### src/rtl/route_packer_pkg.sv
// Shared widths, output FSM state type and the packet formatting rule for
// route_packer.
package route_packer_pkg;

  localparam int PAYLOAD_W = 6;
  localparam int ROUTE_W   = 5;
  localparam int PKT_W     = 11;
  localparam int ROUTE_LSB = 6;
  localparam int MAX_HOPS  = 5;
  localparam int HOPS_W    = 3;

  typedef enum logic [1:0] {
    IDLE  = 2'd0,
    SETUP = 2'd1,
    REQ   = 2'd2,
    RTZ   = 2'd3
  } tx_state_t;

  // Keeps the first `hops` route bits, counted from the MSB (first hop).
  // Every other route position is injected as zero, because the per-hop
  // shifters refill from the bottom with zeros.
  function automatic logic [PKT_W-1:0] format_pkt(
    input logic [PAYLOAD_W-1:0] payload,
    input logic [ROUTE_W-1:0]   route,
    input logic [HOPS_W-1:0]    hops
  );
    logic [ROUTE_W-1:0] mask;
    int                 n;
    n = int'(hops);
    if (n > MAX_HOPS) n = MAX_HOPS;
    mask = '0;
    for (int i = 0; i < ROUTE_W; i++) begin
      if (i < n) mask[ROUTE_W-1-i] = 1'b1;
    end
    return {route & mask, payload};
  endfunction

endpackage

### src/rtl/route_packer_fifo.sv
// DEPTH x PKT_W synchronous FIFO with wrapping pointers, an occupancy count
// and a registered ready flag. The head word is presented combinationally.
module route_packer_fifo
  import route_packer_pkg::*;
#(
  parameter int DEPTH = 4
) (
  input  logic             clk,
  input  logic             rst_n,
  input  logic             push,
  input  logic [PKT_W-1:0] wdata,
  input  logic             pop,
  output logic [PKT_W-1:0] rdata,
  output logic             empty,
  output logic             ready
);

  localparam int AW = (DEPTH > 1) ? $clog2(DEPTH) : 1;
  localparam logic [AW:0] DEPTH_C = DEPTH[AW:0];

  logic [PKT_W-1:0] mem [DEPTH];
  logic [AW-1:0]    wr_ptr;
  logic [AW-1:0]    rd_ptr;
  logic [AW:0]      count;
  logic [AW:0]      count_next;
  logic             ready_q;
  logic             push_ok;
  logic             pop_ok;

  assign push_ok = push & ready_q;
  assign pop_ok  = pop & (count != '0);
  assign empty   = (count == '0);
  assign ready   = ready_q;
  assign rdata   = mem[rd_ptr];

  always_comb begin
    count_next = count;
    unique case ({push_ok, pop_ok})
      2'b10:   count_next = count + 1'b1;
      2'b01:   count_next = count - 1'b1;
      default: count_next = count;
    endcase
  end

  // DEPTH is a power of two, so plain increment wraps the pointers.
  always_ff @(posedge clk or negedge rst_n) begin
    if (!rst_n) begin
      wr_ptr  <= '0;
      rd_ptr  <= '0;
      count   <= '0;
      ready_q <= 1'b1;
    end else begin
      if (push_ok) wr_ptr <= wr_ptr + 1'b1;
      if (pop_ok)  rd_ptr <= rd_ptr + 1'b1;
      count   <= count_next;
      ready_q <= (count_next < DEPTH_C);
    end
  end

  // NOTE: storage is deliberately left out of reset; the pointers and count
  // decide what is valid, and an unreset array maps onto plain RAM/regfile.
  always_ff @(posedge clk) begin
    if (push_ok) mem[wr_ptr] <= wdata;
  end

endmodule

### src/rtl/route_packer.sv
// Network-interface packet injector: formats payload + source route into
// 11-bit packets, buffers them, and issues each over a 4-phase req/ack link.
// Optional macro ROUTE_PACKER_ACK_SYNC_EN adds a 2-flop out_ack synchronizer.
module route_packer
  import route_packer_pkg::*;
#(
  parameter int DEPTH = 4
) (
  input  logic                 clk,
  input  logic                 rst_n,
  input  logic                 in_valid,
  output logic                 in_ready,
  input  logic [PAYLOAD_W-1:0] in_payload,
  input  logic [ROUTE_W-1:0]   in_route,
  input  logic [HOPS_W-1:0]    in_hops,
  output logic [PKT_W-1:0]     out_data,
  output logic                 out_req,
  input  logic                 out_ack
);

  logic [PKT_W-1:0] pkt;
  logic [PKT_W-1:0] head;
  logic             fifo_empty;
  logic             pop;
  logic             ack_s;
  tx_state_t        state;
  tx_state_t        state_next;

  assign pkt = format_pkt(in_payload, in_route, in_hops);

  route_packer_fifo #(
    .DEPTH (DEPTH)
  ) u_fifo (
    .clk   (clk),
    .rst_n (rst_n),
    .push  (in_valid),
    .wdata (pkt),
    .pop   (pop),
    .rdata (head),
    .empty (fifo_empty),
    .ready (in_ready)
  );

`ifdef ROUTE_PACKER_ACK_SYNC_EN
  logic [1:0] ack_sync;

  always_ff @(posedge clk or negedge rst_n) begin
    if (!rst_n) ack_sync <= 2'b00;
    else        ack_sync <= {ack_sync[0], out_ack};
  end

  assign ack_s = ack_sync[1];
`else
  // Only safe when the fabric model drives out_ack synchronously to clk.
  assign ack_s = out_ack;
`endif

  assign pop = (state == IDLE) && !fifo_empty;

  // NOTE: every output of this block gets a default first, so no path can
  // leave a variable unassigned and infer a latch.
  always_comb begin
    state_next = state;
    unique case (state)
      IDLE:    if (!fifo_empty) state_next = SETUP;
      SETUP:   state_next = REQ;
      REQ:     if (ack_s) state_next = RTZ;
      RTZ:     if (!ack_s) state_next = IDLE;
      default: state_next = IDLE;
    endcase
  end

  // NOTE: state and registered outputs use non-blocking assignments so all
  // of them update together from values sampled before the edge.
  always_ff @(posedge clk or negedge rst_n) begin
    if (!rst_n) begin
      state    <= IDLE;
      out_req  <= 1'b0;
      out_data <= '0;
    end else begin
      state   <= state_next;
      out_req <= (state_next == REQ);
      // Bundled data must be settled a full cycle before req rises.
      if (pop) out_data <= head;
    end
  end

endmodule

### config.mk
export PLATFORM = asap7
export DESIGN_NAME = route_packer
export DESIGN_NICKNAME = d
export VERILOG_FILES = /design/src/rtl/route_packer_pkg.sv /design/src/rtl/route_packer_fifo.sv /design/src/rtl/route_packer.sv
export SDC_FILE = /design/constraint.sdc
export NUM_CORES = 1
export LEC_CHECK = 0
export BUFFER_PORTS_ARGS = -buffer_cell BUFx2_ASAP7_75t_R
export CORE_MARGIN = 1
export CORE_UTILIZATION = 53
export CORNER = WC
export DETAILED_ROUTE_END_ITERATION = 8
export GPL_TIMING_DRIVEN = 0
export PLACE_DENSITY_LB_ADDON = 0.3
export SLEW_MARGIN = 15
export SYNTH_ARGS = -nofsm -noshare
export SYNTH_HDL_FRONTEND = slang
export SYNTH_SLANG_ARGS = --single-unit
### constraint.sdc
# times in ps, capacitances in fF
create_clock -name clk -period 340 [get_ports clk]
set_clock_uncertainty 5 [all_clocks]
set_input_delay 34 -clock clk [delete_from_list [all_inputs] [get_ports clk]]
set_output_delay 34 -clock clk [all_outputs]
set_load 2 [all_outputs]
==> results of run 1 <==
## cell type report
type / instances / area, µm² / area share
Sequential cell: 66 / 21.2 / 0.383
Clock inverter: 1 / 0.0729 / 0.00132
Clock buffer: 15 / 2.06 / 0.0372
Multi-Input combinational cell: 196 / 19.4 / 0.351
Buffer: 18 / 2.39 / 0.0433
Inverter: 43 / 1.95 / 0.0354
Tap cell: 66 / 1.92 / 0.0348
Timing Repair Buffer: 70 / 5.31 / 0.0960
Tie cell: 22 / 0.962 / 0.0174
## state kept, by name, indices dropped and copies added (netlist names)
register	flops
u_fifo.mem	44
out_data	11
u_fifo.count	3
state	2
u_fifo.rd_ptr	2
u_fifo.wr_ptr	2
out_req	1
u_fifo.ready	1
## kinds of logic after synthesis
logic type	Yosys count
simple gates	100
compound gates	90
flops	66
buf+inv	61
xor+xnor	6
other cells	1
## per-layer routing
layer	share of wire	track usage
M2	0.38	0.191
M3	0.50	0.179
M4	0.082	0.0224
M5	0.030	0.0314
M6	0	0
M7	0	0
## final timing paths
| path | to | from | slack [ps] |
|---|---|---|---|
| setup / recovery | u_fifo.mem[1][7]$_DFFE_PP_ | u_fifo.ready$_DFF_PN1_ | -5 |
| hold / removal | u_fifo.mem[0][9]$_DFFE_PP_ | in_hops[1] | 8 |
| setup reg to reg | u_fifo.mem[1][7]$_DFFE_PP_ | u_fifo.ready$_DFF_PN1_ | -5 |
| hold reg to reg | u_fifo.mem[3][1]$_DFFE_PP_ | u_fifo.mem[3][1]$_DFFE_PP_ | 92 |
| max in group asynchronous | u_fifo.ready$_DFF_PN1_ | rst_n | 230 |
| min in group asynchronous | out_data[10]$_DFFE_PN0P_ | rst_n | 14 |
## placed cells by master, fill, tap and decap left out, types with 2 or more instances in the layout
cell and count:
BUFx2 77, NAND2x1 55, OA21x2 48, DFFHQNx1 44, INVx1 40, OA211x2 24, DFFASRHQNx1 22, TIEHIx1 22
OR3x1 15, NOR2x1 14, AO21x1 13, BUFx6f 7, BUFx3 7, AND2x2 6, XNOR2x2 6, BUFx4f 3
OR4x1 3, BUFx10 3, INVx2 2, AOI21x1 2, BUFx12f 2, AND3x1 2, BUFx8 2
## through the flow
stage / cell area (µm²) / utilization / setup slack, ps / instances
global route: 55.3 / 0.680 / -14.9 / 497
detailed placement: 49.9 / 0.614 / -43.2 / 441
floorplan: 45.8 / - / 1.22 / 345
global placement: 49.9 / 0.614 / -35.0 / 441
finish: 55.3 / 0.680 / -4.77 / 497
CTS: 54.7 / 0.673 / -4.38 / 491
## power by group through the flow
stage	combinational, µW	clock, µW	sequential, µW
after floorplan	397	0	411
after global placement	453	0	417
after detailed placement	459	0	418
after CTS	488	153	404
after global routing	521	161	409
final	498	153	404
## repair_timing
action	4_1_cts	5_1_grt
setup endpoints to repair	45	37
hold buffers	23	1
setup buffers	11	4
cloned	0	1
pin swaps	4	4
gates resized for setup	4	4
hold endpoints to repair	64	3
## critical path: cells and delay by family (launching register included)
family                 cells  cell delay [ps]
and+or+nand+nor            2               97
buffers and inverters      2               85
AOI/OAI and AO/OA          1               34
DFF                        1              101
==> results.py, run 1 <==
metrics = {
    "yosys": {
        "synthAdderAreaFrac": 0,
        "synth_cells": 324,
        "synth_simple_gate_area_frac": 0.201,
        "yosysTopAreaCell": "DFFHQNx1",
        "synth_comb_area_leader": "compound AO/OA/AOI/OAI gates",
        "synth_compound_area_frac": 0.210,
        "synth_area_um2": 44.9,
        "avgSynthCellArea_um2": 0.139,
        "ys_warn_count": 1,
        "synth_cell_types": 29,
        "synth_commonest_cells": "NAND2x1 (55), OA21x2 (48), DFFHQNx1 (44), INVx1 (40), OA211x2 (24)",
        "ys_ff_latch": 66,
        "synth-async-reset-ratio": 0.333,
        "synth_top_area_share": 0.286,
        "synth.area.top_cells": "DFFHQNx1 (29%), DFFASRHQNx1 (19%), OA21x2 (11%)",
        "synth_ff_type": "DFFHQNx1",
        "synth.most_common_cell": "NAND2x1",
        "synth_xor_xnor_area_share": 0.0214,
        "yosysSeqAreaShare": 0.472,
    },
    "power": {
        "switchingPower_uw": 335,
        "p_comb_frac": 0.472,
        "pwr-share-seq": 0.383,
        "power_density_mw_per_mm2": 19100,
        "power_uw": 1050,
        "p_clk_frac": 0.145,
        "p_sw_frac": 0.318,
        "p_leak_uw": 0.590,
        "intPower_uw": 719,
        "peakVddDrop_mv": 5.42,
    },
    "timing": {
        "final.period_utilization": 1.01,
        "finalWorstSetupSlack_ps": -4.77,
        "worst_pin_slew_ps": 143,
        "finalCriticalPeriod_ps": 345,
        "fin_tns_setup_ps": -47.4,
        "fmaxAchievable_ghz": 2.90,
        "hold_violations": 0,
        "final_max_slew_viol_count": 0,
        "setup_violations": 14,
        "rsz0062_at_grt": "yes",
        "relSlewSlack": 0.552,
        "whs_ps": 7.68,
    },
    "run": {
        "max_cap_violations": 0,
    },
    "critical_path": {
        "crit_required_ps": 408,
        "worstRegToRegCells": 5,
        "worstPathCellList": "BUFx6f > OR4x1 > BUFx6f > NAND2x1 > OA21x2",
        "cpMaxStageDelayCell": "DFFASRHQNx1",
        "worst-path-max-fanout": 10,
        "critPathKind": "register to register",
        "crit_top_cell": "BUFx6f",
        "cp-end-kind": "register",
        "cp-start-kind": "register",
        "worstPathArrival_ps": 413,
        "max_stage_delay_ps": 101,
    },
    "die": {
        "die_area_um2": 125,
        "placementRows": 33,
        "die_h_um": 11.2,
        "start_util": 0.552,
        "core-area_um2": 81.3,
        "fp.dieW_um": 11.2,
        "pin_count": 31,
    },
    "run_status": {
        "failed_checks": "setup timing",
        "status": "finished with violations",
    },
    "clocking": {
        "clk_path_buf_depth": 2,
        "cts_inserted_buffers": 9,
        "clk_pin_slew_worst_paths_ps": 50,
        "cts_tree": "done",
        "cts_sinks": 66,
        "cts_root_buf": "BUFx2",
        "h-tree-depth": 3,
        "clk_latency_ps": 96,
    },
    "routing": {
        "drt_iter0_drc": 84,
        "dr.pass1.iters": 7,
        "ant_nets": 0,
        "wl_m2_um": 321,
        "dr_wl_m3_um": 423,
        "dr_wl_m4_um": 69,
        "routed_wl_um": 840,
        "dr_total_vias": 3119,
        "vias_per_cell": 6.28,
        "drcViolationCount": 0,
        "wl_per_cell_um": 1.69,
    },
    "cells_and_area": {
        "fin_nets": 444,
        "antennaDiodeCount": 0,
        "areaGrowthSynthToFinish_pct": 23.1,
        "fill_cells": 429,
        "drive_above_1_share": 0.452,
    },
    "hold_path": {
        "min_delay_path_depth": 3,
        "hold_path_class": "input port to register",
    },
    "placement": {
        "gp_congestion": 0.542,
        "io_buffers": 30,
        "post-dp-hpwl_um": 556,
    },
    "grt": {
        "overflow": 0,
        "grt_start_max_net_pins": 23,
        "grt_pass1_vias": 3008,
        "grt_pass1_wl_mm": 1.36,
        "grt_util_all_layers": 0.0869,
    },
}
Note: power is estimated with default switching activity, not from simulation.
==> run 2, diff against run 1 <==
Settings changed: REMOVE_ABC_BUFFERS set to 1.
==> results.py, run 2 (synthesized netlist as in run 1, its figures left out) <==
metrics = {
    "timing": {
        "finalCriticalPeriod_ps": 355,
        "final_max_slew_viol_count": 0,
        "finalWorstSetupSlack_ps": -14.6,
        "final.period_utilization": 1.04,
        "worst_pin_slew_ps": 158,
        "rsz0062_at_grt": "yes",
        "fmaxAchievable_ghz": 2.82,
        "hold_violations": 0,
        "relSlewSlack": 0.507,
        "setup_violations": 32,
    },
    "critical_path": {
        "worst-path-max-fanout": 7,
        "max_stage_delay_ps": 110,
        "worstPathCellList": "INVx1 > OR4x2 > BUFx6f > NAND2x2 > OA21x2",
        "cpMaxStageDelayCell": "DFFASRHQNx1",
        "critPathKind": "register to register",
        "crit_required_ps": 405,
        "cp_num_buf_inv": 2,
        "worstPathArrival_ps": 419,
        "crit_family": "flip-flops",
        "cp-start-kind": "register",
        "cp-end-kind": "register",
    },
    "routing": {
        "routed_wl_um": 835,
        "wl_per_cell_um": 1.65,
        "drt_iter0_drc": 79,
        "vias_per_cell": 6.13,
        "drcViolationCount": 0,
        "dr_total_vias": 3101,
        "ant_nets": 0,
        "dr.pass1.iters": 4,
    },
    "die": {
        "die_h_um": 11.2,
        "pin_count": 31,
        "fp.dieW_um": 11.2,
        "core-area_um2": 81.3,
        "die_area_um2": 125,
        "placementRows": 33,
        "start_util": 0.552,
    },
    "grt": {
        "overflow": 0,
        "grt_pass1_vias": 2862,
        "grt_util_all_layers": 0.0836,
        "grt_pass1_wl_mm": 1.33,
        "grt_start_max_net_pins": 23,
    },
    "power": {
        "p_leak_uw": 0.622,
        "intPower_uw": 705,
        "pwr-share-seq": 0.394,
        "p_comb_frac": 0.495,
        "p_clk_frac": 0.111,
        "power_density_mw_per_mm2": 18400,
        "switchingPower_uw": 351,
        "peakVddDrop_mv": 4.96,
        "p_sw_frac": 0.332,
    },
    "run": {
        "max_cap_violations": 0,
    },
    "clocking": {
        "cts_root_buf": "BUFx2",
        "cts_tree": "done",
        "h-tree-depth": 3,
        "cts_sinks": 66,
        "clk_pin_slew_worst_paths_ps": 50,
        "clk_path_buf_depth": 2,
        "clk_latency_ps": 93,
        "cts_inserted_buffers": 9,
    },
    "cells_and_area": {
        "areaGrowthSynthToFinish_pct": 27.7,
        "most-common-layout-cells": "BUFx2 (79), OA21x2 (48), DFFHQNx1 (44)",
        "fin_area_um2": 57.3,
        "fill_cells": 395,
        "mostFrequentLayoutCell": "BUFx2",
        "antennaDiodeCount": 0,
        "top_register": "u_fifo.mem",
        "regArea_um2": 21.2,
        "largest_reg_flops": 44,
        "fin_cells": 506,
        "drive_above_1_share": 0.532,
        "largest_registers": "u_fifo.mem (44), out_data (11), u_fifo.count (3)",
        "fin_nets": 453,
        "multi_input_area_um2": 21.3,
    },
    "placement": {
        "gp_congestion": 0.524,
        "placedCellCount": 434,
        "post-dp-hpwl_um": 489,
        "io_buffers": 30,
        "placed_area_um2": 49.0,
    },
    "run_status": {
        "failed_checks": "setup timing",
        "status": "finished with violations",
    },
    "hold_path": {
        "hold_path_class": "input port to register",
    },
}
==> run 2: cell count changes in the layout (fill, tap and decap cells not counted), sizes merged <==
cell,previous run,this run
INV,44,43
AND4,2,3
AO21,14,15
BUF,103,111
==> run 2: through the flow <==
step	hold slack, ps	TNS, ps	util	setup slack, ps	total power, µW
after floorplan	-13.8	-3036	-	-151	770
after global routing	0.529	-615	0.705	-25.9	1090
after CTS	0.0740	-262	0.673	-16.2	1010
after global placement	65.9	-5185	0.585	-202	827
after detailed placement	65.5	-2046	0.603	-86.6	852
final	5.56	-290	0.705	-14.6	1060
==> run 2: area by class of cell <==
type / count / area share
Sequential cell: 66 / 0.369
Clock buffer: 16 / 0.0272
Tap cell: 66 / 0.0336
Tie cell: 22 / 0.0168
Multi-Input combinational cell: 198 / 0.371
Inverter: 43 / 0.0343
Timing Repair Buffer: 95 / 0.148
==> run 2: worst register-to-register path, stage delays in order (launching register included) <==
cell and delay (ps):
DFFASRHQNx1 110, INVx1 23, OR4x2 92, BUFx6f 47
NAND2x2 20, OA21x2 34
==> run 2: final timing paths <==
check | endpoint | start | slack, ps | cells past startpoint
setup / recovery | u_fifo.mem[1][1]$_DFFE_PP_ | u_fifo.wr_ptr[1]$_DFFE_PN0P_ | -15 | 5
hold reg to reg | u_fifo.mem[2][6]$_DFFE_PP_ | u_fifo.mem[2][6]$_DFFE_PP_ | 92 | 2
hold / removal | u_fifo.mem[0][7]$_DFFE_PP_ | in_hops[2] | 6 | 3
min in group asynchronous | out_data[10]$_DFFE_PN0P_ | rst_n | 24 | 4
setup reg to reg | u_fifo.mem[1][1]$_DFFE_PP_ | u_fifo.wr_ptr[1]$_DFFE_PN0P_ | -15 | 5
max in group asynchronous | u_fifo.ready$_DFF_PN1_ | rst_n | 220 | 4
==> run 2: timing repair <==
item                                    in CTS  in global routing
resized for setup                           18                 34
endpoints found under the setup margin      57                 42
setup buffers                               20                  6
cloned                                       2                  3
endpoints found under the hold margin       64                 12
hold buffers                                24                  3
pin swaps                                    5                  3
==> run 2: routing by layer <==
| layer | track usage | up-vias | wire, µm |
|---|---|---|---|
| M1 | - | 1262 | - |
| M2 | 0.190 | 1656 | 318 |
| M3 | 0.171 | 149 | 419 |
| M4 | 0.0188 | 32 | 70 |
| M5 | 0.0276 | 2 | 26 |
| M6 | 0 | 0 | 0 |
| M7 | 0 | - | 0 |
==> run 2: power groups by stage <==
stage / clock network [µW] / registers, µW / logic (µW)
after floorplan: 0 / 430 / 340
after global placement: 0 / 440 / 387
after detailed placement: 0 / 423 / 428
after CTS: 117 / 407 / 486
after global routing: 124 / 423 / 547
final: 117 / 417 / 523
==> run 3, diff against run 2 <==
Settings changed: CORE_UTILIZATION 53 to 30.
==> results.py, run 3 (synthesized netlist as in run 1, its figures left out) <==
metrics = {
    "routing": {
        "drt_iter0_drc": 71,
        "wl_per_cell_um": 1.68,
        "ant_nets": 0,
        "routed_wl_um": 894,
        "drcViolationCount": 0,
        "vias_per_cell": 5.87,
        "dr_total_vias": 3116,
        "dr.pass1.iters": 2,
    },
    "cells_and_area": {
        "fin_nets": 454,
        "mostFrequentLayoutCell": "BUFx2",
        "most-common-layout-cells": "BUFx2 (65), OA21x2 (48), DFFHQNx1 (44)",
        "fin_cells": 531,
        "drive_above_1_share": 0.524,
        "areaGrowthSynthToFinish_pct": 31.8,
        "largest_reg_flops": 44,
        "largest_registers": "u_fifo.mem (44), out_data (11), u_fifo.count (3)",
        "utilization": 0.399,
        "fill_cells": 733,
        "top_register": "u_fifo.mem",
        "antennaDiodeCount": 0,
    },
    "placement": {
        "io_buffers": 30,
        "placedCellCount": 460,
        "post-dp-hpwl_um": 535,
        "post-place-ws_ps": -101,
        "gp_congestion": 0.519,
    },
    "die": {
        "start_util": 0.303,
        "fp.dieW_um": 14.2,
        "die_area_um2": 202,
        "die_h_um": 14.2,
        "core-area_um2": 148,
        "placementRows": 45,
        "pin_count": 31,
    },
    "critical_path": {
        "cp-start-kind": "register",
        "path_depth": 7,
        "worstPathCellList": "BUFx3 > OR4x1 > BUFx6f > BUFx12f > BUFx12f > NAND2x2 > OA21x2",
        "crit-reg2reg-launch": "u_fifo.ready$_DFF_PN1_",
        "max_stage_delay_ps": 106,
        "worstRegToRegCells": 7,
        "r2r-end": "u_fifo.mem[1][7]$_DFFE_PP_",
        "critPathKind": "register to register",
        "cp-end-kind": "register",
        "worstPathArrival_ps": 437,
        "rrSetupSlack_ps": -31,
        "cp_num_buf_inv": 4,
        "crit_family": "buffers and inverters",
        "crit_top_cell": "BUFx12f",
        "crit_required_ps": 406,
        "worst-path-max-fanout": 8,
        "cpMaxStageDelayCell": "DFFASRHQNx1",
    },
    "timing": {
        "worst_pin_slew_ps": 152,
        "whs_ps": 3.61,
        "finalWorstSetupSlack_ps": -30.7,
        "relSlewSlack": 0.526,
        "final.period_utilization": 1.09,
        "setup_violations": 37,
        "final_max_slew_viol_count": 0,
        "hold_violations": 0,
        "rsz0062_at_grt": "yes",
        "finalCriticalPeriod_ps": 371,
        "fmaxAchievable_ghz": 2.70,
    },
    "power": {
        "p_clk_frac": 0.121,
        "power_density_mw_per_mm2": 18700,
        "intPower_uw": 745,
        "switchingPower_uw": 360,
        "p_comb_frac": 0.501,
        "pwr-share-seq": 0.377,
        "p_leak_uw": 0.651,
        "peakVddDrop_mv": 3.82,
        "p_sw_frac": 0.325,
    },
    "clocking": {
        "clk_pin_slew_worst_paths_ps": 31,
        "cts_sinks": 66,
        "h-tree-depth": 3,
        "cts_tree": "done",
        "cts_root_buf": "BUFx4",
        "cts_inserted_buffers": 9,
        "clk_latency_ps": 90,
        "clk_path_buf_depth": 2,
    },
    "hold_path": {
        "hold_end": "u_fifo.mem[0][8]$_DFFE_PP_",
        "holdCritStartpoint": "in_route[2]",
        "min_delay_path_depth": 3,
        "hold_path_class": "input port to register",
    },
    "run_status": {
        "failed_checks": "setup timing",
        "status": "finished with violations",
    },
    "grt": {
        "grt_pass1_wl_mm": 1.33,
        "overflow": 0,
        "grt_util_all_layers": 0.0540,
        "grt_pass1_vias": 2831,
        "grt_start_max_net_pins": 23,
    },
    "run": {
        "max_cap_violations": 0,
    },
}
## run 3: cell count changes in the layout (fill, tap and decap cells not counted), moves of 2 or more
| cell | delta |
|---|---|
| OR4x1 | +2 |
| BUFx6f | -3 |
| OR4x2 | -2 |
| BUFx2 | -14 |
| BUFx12f | +5 |
| BUFx4 | +9 |
| BUFx4f | +4 |
## run 3: power by group through the flow
stage | Combinational, µW | Clock (µW) | Sequential, µW
floorplan | 340 | 0 | 430
global placement | 391 | 0 | 439
detailed placement | 432 | 0 | 425
CTS | 517 | 137 | 409
global route | 579 | 142 | 424
finish | 554 | 134 | 417
## run 3: what timing repair did
item | in CTS | in global routing
cloned | 2 | 2
setup buffers | 19 | 9
gates resized for setup | 27 | 25
pin swaps | 13 | 18
endpoints found under the setup margin | 50 | 51
endpoints found under the hold margin | 50 | 9
hold buffers | 17 | 6
## run 3: cell type report
cell class / instances / area [µm²] / area share
Clock buffer: 16 / 1.82 / 0.0308
Inverter: 43 / 1.97 / 0.0333
Multi-Input combinational cell: 198 / 21.2 / 0.358
Sequential cell: 66 / 21.2 / 0.358
Tap cell: 90 / 2.62 / 0.0444
Tie cell: 22 / 0.962 / 0.0163
Timing Repair Buffer: 96 / 9.46 / 0.160
## run 3: tightest hold or removal path, delay by kind of cell
kind                   cells  cell delay, ps
AND/OR/NAND/NOR            1              33
AO/OA/AOI/OAI              1              31
buffers and inverters      1              23
## run 3: per-layer routing
layer / vias up / GRT usage / routed length, µm
M1: 1264 / - / -
M5: 0 / 0.0161 / 23
M3: 104 / 0.105 / 428
M4: 28 / 0.0243 / 60
M6: 0 / 0 / 0
M2: 1720 / 0.118 / 382
M7: - / 0 / 0
## run 3: through the flow
step           cell area [µm²]  total power (µW)  setup TNS (ps)
4_1_cts                   56.3              1060            -853
6_report                  59.2              1110            -734
5_1_grt                   59.2              1140           -1148
3_5_place_dp              50.0               857           -2286
2_1_floorplan             43.5               770           -3036
3_3_place_gp              48.3               830           -5444
## run 3: how the worst max path moves through the flow
stage,start,slack [ps],endpoint
2_1_floorplan,u_fifo.rd_ptr[1]$_DFFE_PN0P_,-151,out_data[10]$_DFFE_PN0P_
3_3_place_gp,u_fifo.rd_ptr[1]$_DFFE_PN0P_,-213,out_data[9]$_DFFE_PN0P_
3_5_place_dp,u_fifo.rd_ptr[0]$_DFFE_PN0P_,-101,out_data[7]$_DFFE_PN0P_
4_1_cts,u_fifo.ready$_DFF_PN1_,-30,u_fifo.mem[0][4]$_DFFE_PP_
5_1_grt,u_fifo.ready$_DFF_PN1_,-41,u_fifo.mem[3][8]$_DFFE_PP_
6_report,u_fifo.ready$_DFF_PN1_,-31,u_fifo.mem[1][7]$_DFFE_PP_
